[config.mk]
export PLATFORM = ihp-sg13g2
export DESIGN_NAME = ram_burst_reader
export DESIGN_NICKNAME = d
export VERILOG_FILES = /design/src/rtl/ram_burst_reader.sv
export SDC_FILE = /design/constraint.sdc
export NUM_CORES = 1
export LEC_CHECK = 0
export ABC_AREA = 0
export CORE_MARGIN = 20
export CORE_UTILIZATION = 40
export DETAILED_ROUTE_END_ITERATION = 12
export DONT_BUFFER_PORTS = 1
export PLACE_DENSITY = 0.58
export SYNTH_ARGS = -nofsm -noshare
export SYNTH_HDL_FRONTEND = slang
export SYNTH_SLANG_ARGS = --single-unit
export TNS_END_PERCENT = 20
[constraint.sdc]
create_clock -name clk -period 3 [get_ports clk]
set_input_delay 0.15 -clock clk [delete_from_list [all_inputs] [get_ports clk]]
set_output_delay 0.15 -clock clk [all_outputs]
set_load 0.05 [all_outputs]
[src/rtl/ram_burst_reader.sv]
// Burst reader: streams RAM words [start..end] out as a valid/ready stream with a last flag.
// Define RAM_BURST_READER_HEADER_EN to prefix each burst with an {end,start} header beat.
module ram_burst_reader #(
  parameter int ADDR_W = 10,
  parameter int DATA_W = 16,
  parameter int OUT_W  = 32
) (
  input  logic              clk,
  input  logic              rstn,
  input  logic              cmd_valid,
  output logic              cmd_ready,
  input  logic [ADDR_W-1:0] cmd_start_addr,
  input  logic [ADDR_W-1:0] cmd_end_addr,
  output logic              ram_en,
  output logic [ADDR_W-1:0] ram_addr,
  input  logic [DATA_W-1:0] ram_dout,
  output logic [OUT_W-1:0]  out_data,
  output logic              out_valid,
  input  logic              out_ready,
  output logic              out_last,
  output logic              busy,
  output logic              cmd_err
);

  typedef enum logic [1:0] {S_IDLE, S_READ, S_DRAIN} state_t;

  localparam logic [ADDR_W:0] REM_ONE = {{ADDR_W{1'b0}}, 1'b1};

  state_t            state_q, state_d;
  logic [ADDR_W-1:0] rd_addr;
  logic [ADDR_W:0]   remaining;
  logic              vld_p1, last_p1;
  logic [OUT_W-1:0]  fifo_data [2];
  logic [1:0]        fifo_last;
  logic              wr_ptr, rd_ptr;
  logic [1:0]        count;
  logic              accept, cmd_bad, pop, issue_room;
  logic              hdr_wr, wr_en, wr_last;
  logic [OUT_W-1:0]  wr_data, hdr_word;

  function automatic logic [OUT_W-1:0] zero_ext(input logic [DATA_W-1:0] d);
    return OUT_W'(d);
  endfunction

`ifdef RAM_BURST_READER_HEADER_EN
  function automatic logic [OUT_W-1:0] build_header(input logic [ADDR_W-1:0] s,
                                                    input logic [ADDR_W-1:0] e);
    logic [15:0] s16, e16;
    s16 = 16'(s);
    e16 = 16'(e);
    return OUT_W'({e16, s16});
  endfunction
  assign hdr_word = build_header(cmd_start_addr, cmd_end_addr);
  assign hdr_wr   = accept & ~cmd_bad;
`else
  assign hdr_word = '0;
  assign hdr_wr   = 1'b0;
`endif

  assign cmd_ready = (state_q == S_IDLE);
  assign busy      = (state_q != S_IDLE);
  assign out_valid = (count != 2'd0);
  assign out_data  = fifo_data[rd_ptr];
  assign out_last  = fifo_last[rd_ptr];
  assign ram_addr  = rd_addr;

  assign accept  = cmd_valid & cmd_ready;
  assign cmd_bad = (cmd_end_addr < cmd_start_addr);
  assign pop     = out_valid & out_ready;
  // A slot freed by this cycle's pop may be reused, which is what allows 1 beat/cycle.
  assign issue_room = ((count + {1'b0, vld_p1} - {1'b0, pop}) < 2'd2);

  assign wr_en   = vld_p1 | hdr_wr;
  assign wr_last = last_p1 & ~hdr_wr;
  assign wr_data = hdr_wr ? hdr_word : zero_ext(ram_dout);

  always_comb begin
    state_d = state_q;
    ram_en  = 1'b0;
    case (state_q)
      S_IDLE: begin
        if (accept && !cmd_bad) state_d = S_READ;
      end
      S_READ: begin
        if ((remaining != '0) && issue_room) begin
          ram_en = 1'b1;
          if (remaining == REM_ONE) state_d = S_DRAIN;
        end
      end
      S_DRAIN: begin
        if (pop && out_last) state_d = S_IDLE;
      end
      default: state_d = S_IDLE;
    endcase
  end

  always_ff @(posedge clk or negedge rstn) begin
    if (!rstn) begin
      state_q      <= S_IDLE;
      rd_addr      <= '0;
      remaining    <= '0;
      vld_p1       <= 1'b0;
      last_p1      <= 1'b0;
      fifo_data[0] <= '0;
      fifo_data[1] <= '0;
      fifo_last    <= '0;
      wr_ptr       <= 1'b0;
      rd_ptr       <= 1'b0;
      count        <= '0;
      cmd_err      <= 1'b0;
    end else begin
      state_q <= state_d;
      cmd_err <= accept & cmd_bad;
      // Stage p0 -> p1: read issued this cycle, its data is captured next cycle
      vld_p1  <= ram_en;
      if (accept && !cmd_bad) begin
        rd_addr   <= cmd_start_addr;
        remaining <= {1'b0, cmd_end_addr} - {1'b0, cmd_start_addr} + REM_ONE;
      end else if (ram_en) begin
        remaining <= remaining - REM_ONE;
        last_p1   <= (remaining == REM_ONE);
        // Hold on the final address so the pointer never wraps past 1023.
        if (remaining != REM_ONE) rd_addr <= rd_addr + 1'b1;
      end
      // Stage p1 -> buffer
      if (wr_en) begin
        fifo_data[wr_ptr] <= wr_data;
        fifo_last[wr_ptr] <= wr_last;
        wr_ptr            <= ~wr_ptr;
      end
      if (pop) rd_ptr <= ~rd_ptr;
      count <= count + {1'b0, wr_en} - {1'b0, pop};
    end
  end

endmodule

==> impl_metrics.json, run 1 <==
{
  "outcome": "complete, but fails checks",
  "violations": "max-fanout violations",
  "cts-root-buf": "buf_4",
  "first_pass_iters": 4,
  "drive_gt1_share_pct": 4.925,
  "ir_worst_vdd_uv": 3840,
  "finalCritPeriodShare_pct": 61.44,
  "synth_area_per_cell_sq_um": 16.77,
  "p_total_uw": 3920,
  "grt_use_total_pct": 6.244,
  "cts_tree": "done",
  "tightest_slew_ps": 605.6,
  "slew_viol_final": 0,
  "worstPathMaxFanout": 8,
  "r2r-end": "remaining[9]",
  "numCtsBuffers": 17,
  "antenna_found_initial": 0,
  "dp_hpwl_microns": 10400,
  "initial_core_util_pct": 41.46,
  "min_path_type": "in -> reg",
  "grt_setup_unrepaired": "false",
  "taps": 0,
  "place.gp.congestion": 0.5349,
  "ioPinCount": 88,
  "grt_pass1_wl_microns": 21430,
  "max_slew_margin_pct": 75.85,
  "reg2reg_slack_ps": 1160,
  "setup.worst_path.end": "remaining[9]",
  "p_leak_uw": 0.6170,
  "cts_sinks": 64,
  "drv_fanout": 1,
  "num_vias": 3104,
  "cp_data_arrival_time_ps": 2020,
  "critical_path.max_stage_delay_ps": 460,
  "fin_util_pct": 46.30,
  "start_kind": "register",
  "fin_tns_setup_ps": 0,
  "crit_start": "count[0]",
  "drc_errors": 0,
  "cts_resized": 0,
  "crit_slowest_cell": "a221oi_1",
  "path_clk_slew_ps": 30,
  "fin_crit_ps": 1843,
  "setup_ws_ps": 1157,
  "port_buffers": 0,
  "yosys_register_bits": 64,
  "skew_ps": 4.559,
  "dr.first_iter.drc_count": 159,
  "maxCapViolations": 0,
  "pre_cts_slack_ps": 1182,
  "rr_startpoint": "count[0]",
  "layout_common_cells": "dfrbpq_1 (64), mux2_1 (55), o21ai_1 (34)",
  "grt.overflow.total": 0,
  "first_global_vias": 3220,
  "die-area_sq_um": 29880,
  "fin_nets": 509,
  "end_kind": "register",
  "core_sq_um": 17030,
  "final_antenna_net_count": 0,
  "ys_seq_area_share_pct": 44.41,
  "die_h_microns": 172.9,
  "cpMostUsedCell": "a221oi_1",
  "netlist_area_sq_um": 7060,
  "antennaDiodeCount": 0,
  "finalSetupViolCount": 0,
  "rows": 34,
  "required_ps": 3180,
  "wirelength_microns": 13880,
  "r2r_cells": 7,
  "worst-setup-path-type": "reg -> reg",
  "htree_levels": 4,
  "area_growth_pct": 11.67,
  "fmax_ghz": 0.5426,
  "clockBufferDepth": 2,
  "final_common_cell": "dfrbpq_1",
  "cp_cell_sequence": "nor2b_1 > mux2_1 > a221oi_1 > and2_1 > nand4_1 > xor2_1 > a221oi_1",
  "hold_viol": 0,
  "ys_types": 32,
  "grt_max_degree": 65,
  "dieWidth_microns": 172.9,
  "routedWlPerCell_microns": 29.73,
  "syn_inst": 421,
  "viasPerCell": 6.647,
  "clk_latency_ps": 320,
  "ys_warn_count": 1,
  "power_density_nw_per_um2": 497.3
}
==> stage by stage <==
| step | instance area [sq um] | std cells | hold WS [ps] |
|---|---|---|---|
| floorplan | 7169 | 436 | 245.6 |
| global placement | 6955 | 411 | 260.0 |
| detailed placement | 6955 | 411 | 264.3 |
| CTS | 7804 | 456 | 5.361 |
| global route | 7884 | 467 | 16.14 |
| finish | 7884 | 467 | 16.28 |
==> report_power, final <==
group	total (uW)	switching, uW	internal (uW)
clock network	627	227	400
registers	1990	288	1700
logic	1310	757	548
==> worst min path at each step <==
stage | slack [ps] | end | start | cells past startpoint
4_1_cts | 5 | count[0] | out_ready | 3
2_1_floorplan | 250 | cmd_err | rstn | 0
6_report | 20 | count[0] | out_ready | 3
3_3_place_gp | 260 | ram_addr[4] | cmd_start_addr[4] | 2
3_5_place_dp | 260 | ram_addr[5] | cmd_start_addr[5] | 2
5_1_grt | 20 | count[0] | out_ready | 3
==> worst max-delay path, delay by kind of cell, from the launching register on <==
| family | cells | cell delay [ps] |
|---|---|---|
| AO/OA/AOI/OAI | 2 | 630 |
| multiplexers | 1 | 200 |
| flip-flops | 1 | 190 |
| AND/OR/NAND/NOR | 3 | 560 |
| XOR/XNOR | 1 | 130 |
==> layout make-up <==
class	instances	area, sq um
fillers	994	9143
multi-input cells	301	3516
flip-flops and latches	64	3135
repair buffers	52	631.4
clock buffers	17	391.9
tie cells	16	116.1
inverters	17	92.53
==> cells by family (layout without fill, tap and decap cells) <==
logic type | count (synthesis) | count (layout) | synth area share (%)
and+or+nand+nor | 150 | 150 | 19.94
AOI/OAI and AO/OA | 67 | 67 | 9.765
DFF | 64 | 64 | 44.41
muxes | 55 | 55 | 14.14
buffers and inverters | 55 | 86 | 5.680
xor gates and xnor gates | 29 | 29 | 5.963
other | 1 | 16 | 0.1028
==> flip-flops by register name (all words and copies together), names as in the netlist <==
signal / count
rd_ptr: 1
state_q: 2
ram_addr: 10
vld_p1: 1
fifo_data: 32
count: 2
wr_ptr: 1
cmd_err: 1
last_p1: 1
remaining: 11
fifo_last: 2
==> synth_stat cells (all sizes together) <==
master / n / area [sq um]
nor4: 14 / 174.2
dfrbpq: 64 / 3135
nand2b: 19 / 177.8
nor3: 8 / 72.58
nand3: 10 / 90.72
a22oi: 3 / 32.55
and4: 7 / 101.6
or2: 5 / 45.36
and3: 2 / 25.40
nand4: 3 / 32.66
xnor2: 19 / 275.8
nor2b: 12 / 116.1
nand2: 32 / 235.9
a21o: 3 / 38.10
a221oi: 12 / 174.2
nand3b: 3 / 38.10
buf: 38 / 308.4
mux2: 55 / 997.9
nor2: 20 / 145.2
tielo: 1 / 7.258
o21ai: 34 / 308.4
inv: 17 / 92.53
and2: 12 / 108.9
xor2: 10 / 145.2
or4: 3 / 43.55
a21oi: 15 / 136.1
==> routing by layer <==
metal / GRT usage (%) / wire length [microns] / up-vias
Metal5: 0 / 0 / -
Metal3: 10.19 / 6342 / 40
Metal2: 15.19 / 7287 / 1476
Metal4: 0.1953 / 253 / 0
Metal1: - / - / 1588
==> timing repair <==
item                       4_1_cts  5_1_grt
hold endpoints to repair       108        0
setup buffers                    0        0
hold buffers                    28        0
setup endpoints to repair        0        0
Power figures use the tool's default switching activity.
==> run 2: changes to the inputs <==
- PLACE_DENSITY: 0.58 -> 0.6
- clock period: 3 -> 1.5 ns (I/O delays scaled with it)
==> run 2 against run 1 <==
  * The run still ends with max-fanout violations unresolved
  * Final cell count is 2.8% higher
  * Sequential share of layout area is 1.1 points lower
  * Fmax is 23% higher
  * Critical endpoint is now ram_addr[5]
  * Global-route usage is 0.24 points higher
  * Design area is 2.8% higher
  * Critical path depth is 2 higher
  * Core utilization is 1.3 points higher
  * Wire length is 0.25% higher
  * Combinational power is 120% higher
  * Register-to-register slack worse by 1200 ps
  * Die area stayed put
  * Setup slack worse by 1200 ps
==> impl_metrics.json, run 2 (synthesized netlist as in run 1, its figures left out) <==
{
  "reg2reg_slack_ps": 1,
  "drc_errors": 0,
  "ioPinCount": 88,
  "viasPerCell": 6.479,
  "first_global_vias": 3340,
  "top_layer_used": "Metal4",
  "skew_ps": 4.929,
  "wl_metal3_microns": 6287,
  "htree_levels": 4,
  "worst-setup-path-type": "reg -> reg",
  "grt_max_degree": 65,
  "largest_reg_flops": 32,
  "clk_latency_ps": 330,
  "whs_ps": 8.010,
  "violations": "max-fanout violations",
  "dr.first_iter.drc_count": 213,
  "r2r-end": "ram_addr[5]",
  "path_clk_slew_ps": 30,
  "p_leak_uw": 0.6093,
  "taps": 0,
  "max_slew_margin_pct": 85.97,
  "clockBufferDepth": 2,
  "setup_ws_ps": 1.075,
  "p_total_uw": 7983,
  "place.gp.congestion": 0.5373,
  "end_kind": "register",
  "cts-root-buf": "buf_4",
  "finalCritPeriodShare_pct": 99.93,
  "r2r_cells": 9,
  "drv_fanout": 2,
  "wirelength_microns": 13920,
  "regArea_sq_um": 3135,
  "num_vias": 3110,
  "antennaDiodeCount": 0,
  "grt.overflow.total": 0,
  "first_pass_iters": 4,
  "die-area_sq_um": 29880,
  "fin_util_pct": 47.60,
  "rr_startpoint": "count[0]",
  "worstPathMaxFanout": 5,
  "finalSetupViolCount": 0,
  "dieWidth_microns": 172.9,
  "pre_cts_slack_ps": -67.16,
  "postPlaceCellArea_sq_um": 7098,
  "min_path_type": "in -> reg",
  "multi_input_area_sq_um": 3554,
  "rows": 34,
  "hold_viol": 0,
  "die_h_microns": 172.9,
  "power_density_nw_per_um2": 984.9,
  "ir_worst_vdd_uv": 7894,
  "cp_data_arrival_time_ps": 1700,
  "min_from": "cmd_end_addr[8]",
  "antenna_found_initial": 0,
  "layout_common_cells": "dfrbpq_1 (64), mux2_1 (55), o21ai_1 (34)",
  "drive_gt1_share_pct": 7.292,
  "postLayoutCellArea_sq_um": 8105,
  "grt_setup_unrepaired": "true",
  "port_buffers": 0,
  "routedWlPerCell_microns": 29.00,
  "dp_hpwl_microns": 10530,
  "dr_wl_metal4_microns": 215,
  "initial_core_util_pct": 41.46,
  "fin_crit_ps": 1499,
  "slew_viol_final": 0,
  "grt_pass1_wl_microns": 22180,
  "n_fill_cell": 979,
  "required_ps": 1710,
  "start_kind": "register",
  "cts_tree": "done",
  "fmax_ghz": 0.6671,
  "hold_end": "remaining[10]",
  "min_path_cells": 4,
  "tightest_slew_ps": 351.9,
  "outcome": "complete, but fails checks",
  "regMostFlops": "fifo_data",
  "maxCapViolations": 0,
  "grt_use_total_pct": 6.489,
  "final_antenna_net_count": 0,
  "wl_metal2_microns": 7416,
  "fin_nets": 522,
  "cts_sinks": 64,
  "area_growth_pct": 14.80,
  "core_sq_um": 17030,
  "final_common_cell": "dfrbpq_1",
  "numCtsBuffers": 17
}
-- run 2: cell count changes in the layout (fill, tap and decap cells not counted), sizes merged --
cell,delta
buf,+9
dlygate4sd3,+4
-- run 2: area by class of cell --
cell class                 instances  share of cell area, %
clock buffer                      17                  4.835
inverter                          17                  1.142
multi-input combinational        301                  43.85
sequential                        64                  38.68
tie                               16                  1.433
timing repair buffer              65                  10.05
-- run 2: timing repair --
item | 4_1_cts | 5_1_grt
gates resized for setup | 3 | 4
pin swaps | 0 | 3
hold endpoints to repair | 112 | 65
setup buffers | 0 | 1
setup endpoints to repair | 4 | 9
hold buffers | 30 | 3
-- run 2: worst max-delay path by stage --
stage | start | end | slack, ps
final | count[0] | ram_addr[5] | 1
after global routing | count[0] | ram_addr[5] | -70
after CTS | count[0] | ram_addr[5] | 1
after global placement | count[0] | ram_addr[5] | 10
after floorplan | count[0] | ram_addr[7] | 20
after detailed placement | count[0] | ram_addr[5] | -70
-- run 2: layer usage --
| metal | vias to the layer above | track usage [%] |
|---|---|---|
| Metal4 | 0 | 0.04508 |
| Metal2 | 1443 | 16.35 |
| Metal5 | - | 0 |
| Metal3 | 53 | 10.28 |
| Metal1 | 1614 | - |
-- run 2: critical path: stages (launching register included) --
cell and delay (ps):
dfrbpq_1 190, nor2b_2 130, mux2_1 200, a221oi_1 150
buf_2 130, and4_1 190, buf_1 100, nand2_1 70
xor2_1 120, o21ai_1 90
-- run 2: metrics by stage --
step | instances | setup TNS [ps]
6_report | 480 | 0
5_1_grt | 480 | -138.8
4_1_cts | 476 | 0
3_5_place_dp | 429 | -116.2
3_3_place_gp | 429 | 0
2_1_floorplan | 436 | 0
-- run 2: power by group --
group	total (uW)	internal, uW	switching [uW]
registers	3790	3400	394
clock network	1260	802	459
logic	2930	1190	1740
total	7980	5390	2590
